## src/rtl/fetch_pc_unit.sv

```systemverilog
// Fetch-stage PC generator: exception/eret/branch/stall arbitration
// with a held redirect for branches that resolve during a stall.
module fetch_pc_unit #(
   parameter logic [31:0] RESET_PC  = 32'h0000_3000,
   parameter logic [31:0] EXC_ENTRY = 32'h0000_4180,
   parameter logic [31:0] IM_BASE   = 32'h0000_3000,
   parameter logic [31:0] IM_LIMIT  = 32'h0000_6FFC
) (
   input  logic        clk,
   input  logic        reset,
   input  logic        stopen,
   input  logic        br_valid,
   input  logic [31:0] br_target,
   input  logic        exc_req,
   input  logic        eret_req,
   input  logic [31:0] epc,
   output logic [31:0] PC_out,
   output logic [31:0] pc_plus8,
   output logic        adel_f,
   output logic        redirect_pending
);

   typedef enum logic {RUN, PEND} state_t;

   state_t      state;
   logic [31:0] pend_target;

   always_ff @(posedge clk or posedge reset) begin
      if (reset) begin
         PC_out           <= RESET_PC;
         state            <= RUN;
         pend_target      <= '0;
         redirect_pending <= 1'b0;
      end else if (exc_req) begin
         PC_out           <= EXC_ENTRY;
         state            <= RUN;
         redirect_pending <= 1'b0;
      end else if (eret_req) begin
         PC_out           <= epc;
         state            <= RUN;
         redirect_pending <= 1'b0;
      end else if (stopen) begin
         // the branch's delay slot is frozen in F; keep the target for later
         if (br_valid) begin
            pend_target      <= br_target;
            state            <= PEND;
            redirect_pending <= 1'b1;
         end
      end else if (br_valid) begin
         PC_out           <= br_target;
         state            <= RUN;
         redirect_pending <= 1'b0;
      end else if (state == PEND) begin
         PC_out           <= pend_target;
         state            <= RUN;
         redirect_pending <= 1'b0;
      end else begin
         PC_out <= PC_out + 32'd4;
      end
   end

   assign pc_plus8 = PC_out + 32'd8;

   assign adel_f = (PC_out[1:0] != 2'b00) |
                   (PC_out < IM_BASE)     |
                   (PC_out > IM_LIMIT);

endmodule

```

## config.mk

```make
export PLATFORM = asap7
export DESIGN_NAME = fetch_pc_unit
export DESIGN_NICKNAME = d
export VERILOG_FILES = /design/src/rtl/fetch_pc_unit.sv
export SDC_FILE = /design/constraint.sdc
export NUM_CORES = 1
export LEC_CHECK = 0
export BUFFER_PORTS_ARGS = -buffer_cell BUFx4_ASAP7_75t_R
export CAP_MARGIN = 40
export CORE_UTILIZATION = 60
export CORNER = TC
export DETAILED_ROUTE_END_ITERATION = 10
export GPL_TIMING_DRIVEN = 0
export PLACE_DENSITY = 0.88
export SLEW_MARGIN = 20
export SYNTH_ARGS = -nofsm -noshare
export SYNTH_HDL_FRONTEND = slang
export SYNTH_SLANG_ARGS = --single-unit
```

## constraint.sdc

```tcl
# times in ps, capacitances in fF
create_clock -name clk -period 800 [get_ports clk]
set_input_delay 120 -clock clk [delete_from_list [all_inputs] [get_ports clk]]
set_output_delay 120 -clock clk [all_outputs]
set_load 5 [all_outputs]
```

# Word level (Yosys, flattened, before mapping)
# Index checks and enable logic that the tools add are counted.
dict set report totals {
  regBits 66
  in_bits 70
  out_inout_bits 66
  word_cells 32
}
dict set report op_classes {
  addsub 2
  magnitude_cmp 2
  n_eq_ne 2
  mux 14
  bitwise_logic 4
  n_reduce_logical 4
}
# cell n
set op_table {}
lappend op_table {{32-bit 2-to-1 mux} 5}
lappend op_table {{32-bit by 3-bit adder with 32-bit output (second input constant)} 1}
lappend op_table {{32-bit by 4-bit adder with 32-bit output (second input constant)} 1}
lappend op_table {{32-bit by 15-bit greater-than comparator with 1-bit output (second input constant)} 1}
lappend op_table {{32-bit by 14-bit less-than comparator with 1-bit output (second input constant)} 1}
lappend op_table {{1-bit 2-to-1 mux} 9}
lappend op_table {{4-bit by 1-bit != test with 1-bit output (second input constant)} 1}
lappend op_table {{4-bit AND reduction} 1}
lappend op_table {{4-bit nonzero test} 1}
lappend op_table {{3-bit by 1-bit != test with 1-bit output (second input constant)} 1}
lappend op_table {{1-bit NOT} 2}
lappend op_table {{1-bit OR} 2}
lappend op_table {{2-bit AND reduction} 1}
lappend op_table {{2-bit nonzero test} 1}

# Depth between registers and ports, before layout
# Gate-level depths: netlist of the first run.
dict set report depth {
  depth_word 6
  depth_mapped 9
  ltp_nobuf 5
}

# Least setup slack after synthesis of the first run
# OpenSTA, ideal clock, no wires.
dict set report synth_timing {
  kind {reg-to-output}
  from {register PC_out[3]}
  to {output port pc_plus8[29]}
  arrival_ps 357.5
  required_ps 680.0
  setup_slack_ps 322.5
  path_stages_with_launch 7
  n_path_buf 1
  path_cell_list {DFFASRHQNx1 BUFx3 OR5x1 OR4x1 OR4x1 OR4x1 XNOR2x1}
}
dict set report synth_via {
  elab_chain_len 1
}
# element line_no
set synth_rtl {}
lappend synth_rtl {{from (decl)} 17} ;# output logic [31:0] PC_out,
lappend synth_rtl {{from (signal assigned)} 39} ;# PC_out <= epc;
lappend synth_rtl {{from (signal assigned)} 50} ;# PC_out <= br_target;
lappend synth_rtl {{from (signal assigned)} 54} ;# PC_out <= pend_target;
lappend synth_rtl {{32-bit by 4-bit adder with 32-bit output} 62} ;# assign pc_plus8 = PC_out + 32'd8;
lappend synth_rtl {{to (decl)} 18} ;# output logic [31:0] pc_plus8,
# Every way passes these cells.

# Worst setup path in the final report of the first run
# Ends and elaborated chain as after synthesis.

==> flow_summary.yaml, run 1 <==
run_status:
  status: "complete, no violations"
synthesis:
  syn-mean-instance-area_um2: 0.128
  ys_warn_count: 1
  ys_seq_area_share_pct: 33.7
  synthesis.instances: 579
  async_flop_share_pct: 100
  syn_area_um2: 74.2
  yosys.area.top_type_share_pct: 33.7
  synth_ff_type: "DFFASRHQNx1"
  ys_seq_elements: 66
  synth_top_cell_by_area: "DFFASRHQNx1"
  ys_types: 37
  netlist_top_cells_area: "DFFASRHQNx1 (34%), OA21x2 (8.4%), AO21x1 (5.8%)"
placement:
  pre_cts_slack_ps: 309
  gp_congestion: 0.638
  post-dp-hpwl_mm: 1.63
  io_buffers: 133
  dp_cells: 858
worst_setup_path:
  timing.rr.start: "PC_out[14]"
  ff2ff_setup_slack_ps: 450
  start_kind: "flop"
  critPathRequiredTime_ps: 680
  critPathArrivalTime_ps: 443
  cp_max_fo: 9
  worstRegToRegCells: 8
  critPathCaptureType: "output pin"
  worst_r2r_endpoint: "PC_out[20]"
  crit_type: "flop to output pin"
finish:
  n_antenna_cell: 0
  syn2layout_area_growth_pct: 28.0
  drive_above_1_share_pct: 44.4
  fillers: 645
  fin_nets: 859
  layout.cells.non_filler: 873
drt:
  dr.pass1.iters: 4
  remaining_drc_errors: 0
  drt_wl_total_mm: 2.12
  vias: 6879
  ant_nets: 0
  drt_iter0_drc: 163
  viasPerCell: 7.88
  wire_per_inst_um: 2.43
die:
  rows: 40
  die_h_um: 13.1
  ios: 136
  start_util_pct: 62.1
  core_area_um2: 120
  die-area_um2: 172
  die_w_um: 13.1
timing:
  worst_pin_slew_ps: 112
  rsz0062_at_grt: "false"
  clock_skew_ps: 4.67
  hold_violations: 0
  worst_slew_margin_rel_pct: 64.9
  finalSetupTns_ps: 0
  worst_slack_ps: 237
  fmax_ghz: 1.78
  final-setup-viol-count: 0
  period_needed_ps: 563
  fin_crit_sh_pct: 70.3
  drv_slew: 0
clocking:
  clk_pin_slew_ps: 22
  postCtsSetupBuffers: 0
  htree_levels: 3
  clock_path_buffers: 2
  holdBufCountCts: 0
  cts.sinks: 66
  post_cts_resized: 0
  clk_latency_ps: 64
  cts_buffers: 9
  root_buffer: "BUFx4"
  cts_tree: "done"
min_path:
  whs_path_depth: 1
  whs_endpoint: "redirect_pending"
  worstHoldPathType: "flop to flop"
  hold_start: "redirect_pending"
global_routing:
  grt_pass1_wl_mm: 3.27
  grt_pass1_vias: 6297
  grt_usage_pct: 14.7
  overflow: 0
  grt_max_degree: 35
power_and_ir_drop:
  p_leak_nw: 76.5
  power_density_mw_per_mm2: 3060
  vdd_drop_max_v: 0.00177
  fin_total_pwr_uw: 291
job:
  maxCapViolCount: 0
## final cells by class
class	instances	area [µm²]	share of cell area, %
repair buffers	134	13.9	14.6
flip-flops and latches	66	25.0	26.3
plain buffers	60	4.64	4.88
clock buffers	14	1.65	1.73
tie cells	66	2.89	3.04
multi-input cells	394	42.0	44.2
clock inverters	1	0.0729	0.0767
well taps	80	2.33	2.45
inverters	58	2.57	2.70
## worst max path at each step
stage | startpoint | end | cells past startpoint
after floorplan | PC_out[3] | pc_plus8[29] | 6
after global placement | PC_out[3] | pc_plus8[29] | 7
after detailed placement | PC_out[3] | pc_plus8[29] | 7
after CTS | PC_out[3] | pc_plus8[29] | 7
after global routing | PC_out[3] | pc_plus8[29] | 7
final | PC_out[3] | pc_plus8[29] | 7
## per-layer routing
layer | track usage (%) | wire length (µm) | up-vias
M1 | - | - | 2393
M2 | 33.3 | 625 | 3563
M3 | 29.3 | 1030 | 798
M4 | 4.05 | 363 | 123
M5 | 5.50 | 102 | 2
M6 | 0 | 0 | 0
M7 | 0 | 0 | -
## cell usage after synthesis, types with 18 or more instances
cell,number
OR3x1,44
INVx1,58
OA211x2,19
DFFASRHQNx1,66
XNOR2x2,20
OR4x1,18
AO32x1,18
NOR2x1,18
BUFx2,52
AND2x2,19
OA21x2,61
AO21x1,49
NAND2x1,31
OAI21x1,26
## flip-flops by register name, summed over array words and instances (netlist names)
name and count:
PC_out 32, redirect_pending 1, state 1, pend_target 32
## critical path: stages (launching register included)
cell,delay [ps]
DFFASRHQNx1,62
BUFx3,32
OR5x1,51
OR4x1,63
OR4x1,65
OR4x1,50
XNOR2x1,23
BUFx4,31
## layout by cell type, fill, tap and decap left out, drive strengths merged, types with 3 or more instances in the layout
master,synthesis,final
OA21,61,61
INV,58,59
OR5,7,7
NAND2,31,31
NOR2,18,18
XNOR2,24,24
AND3,3,3
OAI21,26,26
AO32,18,18
AND2,19,19
OR3,44,44
AND4,4,4
OA211,19,19
OR4,18,18
AOI21,10,10
TIEHI,1,66
OR2,13,13
AO221,13,13
AO21,49,49
BUF,60,208
DFFASRHQN,66,66
## per-stage QoR
stage	utilization (%)	cell area [µm²]	hold WS [ps]
6_report	79.5	95.1	65.5
5_1_grt	79.5	95.1	67.7
4_1_cts	79.5	95.1	65.4
3_5_place_dp	78.1	93.3	64.0
3_3_place_gp	77.8	93.0	65.9
2_1_floorplan	-	77.1	60.4
## cell families (layout without fill, tap and decap cells)
group                     count (synthesis)  in the layout  share of synthesized area (%)
AOI/OAI and AO/OA                       208            208                           31.1
DFF                                      66             66                           33.7
other                                     1             66                         0.0589
buffers and inverters                   118            267                           9.66
xor gates and xnor gates                 26             26                           5.70
and+or+nand+nor                         160            160                           19.7
## power by group
part           internal (mW)  switching [mW]
combinational         0.0573          0.0567
sequential            0.0950         0.00994
clock                 0.0377          0.0346
total                  0.190           0.101
No activity file was read; power rests on OpenSTA's default activity.
==> inputs of run 2 (changes only) <==
Settings changed: ABC_AREA set to 1, CORE_UTILIZATION 60 to 57, PLACE_DENSITY 0.88 to 0.84.
Clock period 800 ps to 540 ps, I/O delays scaled along.
==> flow_summary.yaml, run 2 <==
run_status:
  status: "complete, no violations"
finish:
  n_antenna_cell: 0
  fin_util_pct: 74.1
  drive_above_1_share_pct: 32.9
  syn2layout_area_growth_pct: 25.8
  layout_commonest_cell: "BUFx4"
  fillers: 742
  fin_nets: 929
  top_regs: "PC_out x32, pend_target x32"
  final_cell_mix: "BUFx4 (142), NOR2x1 (97), AOI21x1 (67), DFFASRHQNx1 (66), TIEHIx1 (66)"
synthesis:
  synth_ff_type: "DFFASRHQNx1"
  ys_seq_elements: 66
  ys_seq_area_share_pct: 30.8
  synth.top_cells.by_count: "NOR2x1 (97), AOI21x1 (67), DFFASRHQNx1 (66), INVx1 (65)"
  ys_types: 32
  synth_top_cell_by_area: "DFFASRHQNx1"
  async_flop_share_pct: 100
  syn_area_um2: 81.2
  yosys.area.top_type_share_pct: 30.8
  netlist_top_cells_area: "DFFASRHQNx1 (31%), NOR2x1 (10%), AOI21x1 (9.6%)"
  syn-mean-instance-area_um2: 0.125
  ys_warn_count: 1
  synthesis.instances: 649
  synthMostInstantiatedCell: "NOR2x1"
power_and_ir_drop:
  vdd_drop_max_v: 0.00202
  combPwrFrac_pct: 40.7
  pwr-share-seq_pct: 35.5
  p_leak_nw: 75.7
  power_density_mw_per_mm2: 4450
  clkPwrFrac_pct: 23.7
  p_int_uw: 279
  p_sw_share_pct: 38.8
  power_switching_uw: 176
timing:
  rsz0062_at_grt: "false"
  drv_slew: 0
  fin_crit_sh_pct: 86.9
  worst_pin_slew_ps: 113
  fmax_ghz: 2.13
  final-setup-viol-count: 0
  worst_slew_margin_rel_pct: 64.8
  hold_violations: 0
  clock_skew_ps: 3.71
  period_needed_ps: 470
  finalSetupTns_ps: 0
drt:
  vias: 6978
  viasPerCell: 7.35
  drt_wl_total_mm: 2.24
  wire_per_inst_um: 2.36
  ant_nets: 0
  drt_iter0_drc: 175
  dr.pass1.iters: 4
  remaining_drc_errors: 0
clocking:
  cts_buffers: 9
  postCtsSetupBuffers: 0
  clk_pin_slew_ps: 22
  htree_levels: 3
  holdBufCountCts: 0
  clk_latency_ps: 64
  cts.sinks: 66
  cts_tree: "done"
  root_buffer: "BUFx4"
  clock_path_buffers: 2
  post_cts_resized: 0
die:
  start_util_pct: 58.9
  die-area_um2: 194
  die_h_um: 13.9
  ios: 136
  core_area_um2: 138
  rows: 43
  die_w_um: 13.9
placement:
  post-dp-hpwl_mm: 1.79
  gp_congestion: 0.622
  io_buffers: 133
worst_setup_path:
  critPathArrivalTime_ps: 389
  cpPeakStageDelay_ps: 87
  cp.depth: 8
  critical_path.top_delay_family: "simple AND/OR/NAND/NOR gates"
  crit_slowest_cell: "DFFASRHQNx1"
  critPathRequiredTime_ps: 459
  worstPathCellList: "NOR2x1 -> NAND2x2 -> NOR2x2 -> AND2x2 -> NAND2x1 -> NOR2x1 -> XOR2x2 -> BUFx4"
  start_kind: "flop"
  cp_max_fo: 7
  cpMostUsedCell: "NOR2x1"
  critPathCaptureType: "output pin"
  crit_type: "flop to output pin"
  worstRegToRegCells: 9
  worst-path-buf-inv: 1
global_routing:
  grt_max_degree: 36
  grt_pass1_vias: 6466
  grt_usage_pct: 14.3
  overflow: 0
  grt_pass1_wl_mm: 3.43
job:
  maxCapViolCount: 0
min_path:
  worstHoldPathType: "input pin to async pin"
[run 2: changes by cell type in the layout (fill, tap and decap cells not counted), moves of 17 or more]
cell / change
AOI21x1: +57
BUFx2: -22
NAND2x1: +25
NOR2x1: +79
OA211x2: -17
OA21x2: -39
OAI21x1: +29
OR3x1: -40
OR4x1: -18
XNOR2x2: -20
XOR2x2: +24
[run 2: final timing paths]
path / endpoint / slack [ps] / from
max: pc_plus8[29] / 70 / PC_out[4]
min: pend_target[23] / 40 / reset
max reg2reg: PC_out[29] / 230 / PC_out[23]
min reg2reg: redirect_pending / 74 / redirect_pending
max in group asynchronous: PC_out[13] / 387 / reset
min in group clk: PC_out[18] / 44 / epc[18]
[run 2: power by group through the flow]
stage               combinational (mW)  sequential, mW  clock [mW]
floorplan                        0.131           0.162           0
global placement                 0.181           0.164           0
detailed placement               0.184           0.164           0
CTS                              0.185           0.161       0.108
global route                     0.192           0.163       0.112
finish                           0.185           0.162       0.108
[run 2: cell type report]
type	count	area, µm²	area share, %
flip-flops and latches	66	25.0	24.5
tie cells	66	2.89	2.83
repair buffers	134	13.9	13.6
plain buffers	42	3.44	3.37
clock buffers	14	1.62	1.58
clock inverters	1	0.0875	0.0856
well taps	86	2.51	2.45
multi-input cells	474	49.8	48.7
inverters	66	2.95	2.88
[run 2: stage by stage]
stage	setup WS (ps)	hold slack (ps)	total power [mW]	cell area [µm²]	std cells
CTS	70.0	42.9	0.453	102	949
floorplan	163	63.4	0.293	84.0	714
finish	70.5	39.8	0.455	102	949
global route	54.9	39.4	0.467	102	949
detailed placement	142	74.0	0.348	100	934
global placement	101	73.3	0.345	100	933
[run 2: metal layers]
metal	routed length (µm)	track usage, %
M2	734	33.2
M3	1060	27.9
M4	350	4.31
M5	91	4.47
M6	2	0
M7	0	0
[run 2: worst register-to-register path, delay by kind of cell, from the launching register on]
family | cells | stage delay, ps
DFF | 1 | 82
and+or+nand+nor | 6 | 150
xor gates and xnor gates | 1 | 29
AOI/OAI and AO/OA | 2 | 32
[run 2: cells by family after synthesis]
kind of cell    synth area share [%]
compound gates                  30.1
xor+xnor                        5.57
buf+inv                         7.83
flops                           30.8
other cells                   0.0539
simple gates                    25.6
==> inputs of run 3 (changes only) <==
Settings changed: CORE_MARGIN set to 1, REMOVE_ABC_BUFFERS set to 1.
==> flow_summary.yaml, run 3 (synthesis results as in run 2) <==
drt:
  remaining_drc_errors: 0
  wire_per_inst_um: 2.18
  drt_wl_total_mm: 2.01
  ant_nets: 0
  viasPerCell: 7.20
  dr.pass1.iters: 3
  vias: 6631
  drt_iter0_drc: 95
die:
  start_util_pct: 58.9
  die-area_um2: 194
  rows: 43
  die_h_um: 13.9
  ios: 136
  core_area_um2: 138
  die_w_um: 13.9
worst_setup_path:
  critPathRequiredTime_ps: 459
  worst-path-buf-inv: 1
  critPathArrivalTime_ps: 397
  start_kind: "flop"
  crit_type: "flop to output pin"
  cpPeakStageDelay_ps: 91
  cpMostUsedCell: "NOR2x1"
  critical_path.top_delay_family: "simple AND/OR/NAND/NOR gates"
  worstPathCellList: "NOR2x1 -> NAND2x2 -> NOR2x2 -> AND2x2 -> NAND2x1 -> NOR2x1 -> XOR2x2 -> BUFx4"
  critPathCaptureType: "output pin"
  crit_slowest_cell: "DFFASRHQNx1"
  cp_max_fo: 7
timing:
  worst_pin_slew_ps: 177
  worst_slew_margin_rel_pct: 44.6
  drv_slew: 0
  fmax_ghz: 2.09
  fin_crit_sh_pct: 88.5
  clock_skew_ps: 4.30
  final-setup-viol-count: 0
  period_needed_ps: 478
  finalSetupTns_ps: 0
  worst_slack_ps: 62.2
  rsz0062_at_grt: "false"
  hold_violations: 0
finish:
  n_antenna_cell: 0
  fin_nets: 901
  layout_commonest_cell: "BUFx4"
  layout.cells.non_filler: 921
  drive_above_1_share_pct: 30.9
  final_cell_mix: "BUFx4 (144), NOR2x1 (97), AOI21x1 (67), DFFASRHQNx1 (66), TIEHIx1 (66)"
  syn2layout_area_growth_pct: 24.3
  top_regs: "PC_out x32, pend_target x32"
clocking:
  clock_path_buffers: 2
  postCtsSetupBuffers: 0
  holdBufCountCts: 0
  cts_tree: "done"
  cts_buffers: 9
  post_cts_resized: 0
  cts.sinks: 66
  root_buffer: "BUFx4"
  clk_latency_ps: 63
  htree_levels: 3
  clk_pin_slew_ps: 22
power_and_ir_drop:
  vdd_drop_max_v: 0.00200
  power_density_mw_per_mm2: 4440
  p_leak_nw: 75.8
  fin_total_pwr_uw: 448
global_routing:
  overflow: 0
  grt_pass1_vias: 6217
  grt_pass1_wl_mm: 3.14
  grt_usage_pct: 12.7
  grt_max_degree: 54
placement:
  dp_cells: 906
  io_buffers: 135
  gp_congestion: 0.587
  post-dp-hpwl_mm: 1.55
  pre_cts_slack_ps: 74.2
min_path:
  worstHoldPathType: "input pin to flop"
run_status:
  status: "complete, no violations"
job:
  maxCapViolCount: 0
==> run 3: path summary, 6_finish.rpt <==
kind                              endpoint  slack [ps]     startpoint  cells past startpoint
min in group asynchronous   pend_target[7]          44          reset                      2
setup reg to reg                PC_out[29]         206      PC_out[2]                      9
hold / removal             pend_target[11]          44  br_target[11]                      2
max in group asynchronous       PC_out[12]         394          reset                      3
setup / recovery              pc_plus8[29]          62      PC_out[3]                      8
hold reg to reg                 PC_out[28]          71     PC_out[28]                      1
==> run 3: through the flow <==
stage                     cell area [µm²]  hold slack, ps  util [%]
after CTS                             101            42.5      73.2
final                                 101            43.8      73.2
after global routing                  101            38.7      73.2
after floorplan                      80.6            63.5         -
after detailed placement             99.2            69.1      72.0
after global placement               96.9            69.6      70.2
==> run 3: power by group <==
group / switching, mW / internal [mW]
sequential: 0.0251 / 0.140
clock: 0.0526 / 0.0544
combinational: 0.0937 / 0.0825
total: 0.172 / 0.277
==> run 3: layout make-up <==
cell class	instances	area, µm²
repair buffers	148	16.1
well taps	86	2.51
clock inverters	1	0.0875
fillers	746	37.0
tie cells	66	2.89
inverters	66	2.97
clock buffers	14	1.62
multi-input cells	474	49.8
flip-flops and latches	66	25.0
==> run 3: per-layer routing <==
layer | GRT usage, % | routed length [µm] | part of all wire [%] | up-vias
M7 | 0 | 0 | 0 | -
M6 | 0 | 0 | 0 | 0
M5 | 4.13 | 76 | 3.8 | 0
M4 | 3.39 | 249 | 12 | 77
M3 | 25.2 | 976 | 49 | 541
M2 | 29.4 | 705 | 35 | 3594
M1 | - | - | - | 2419
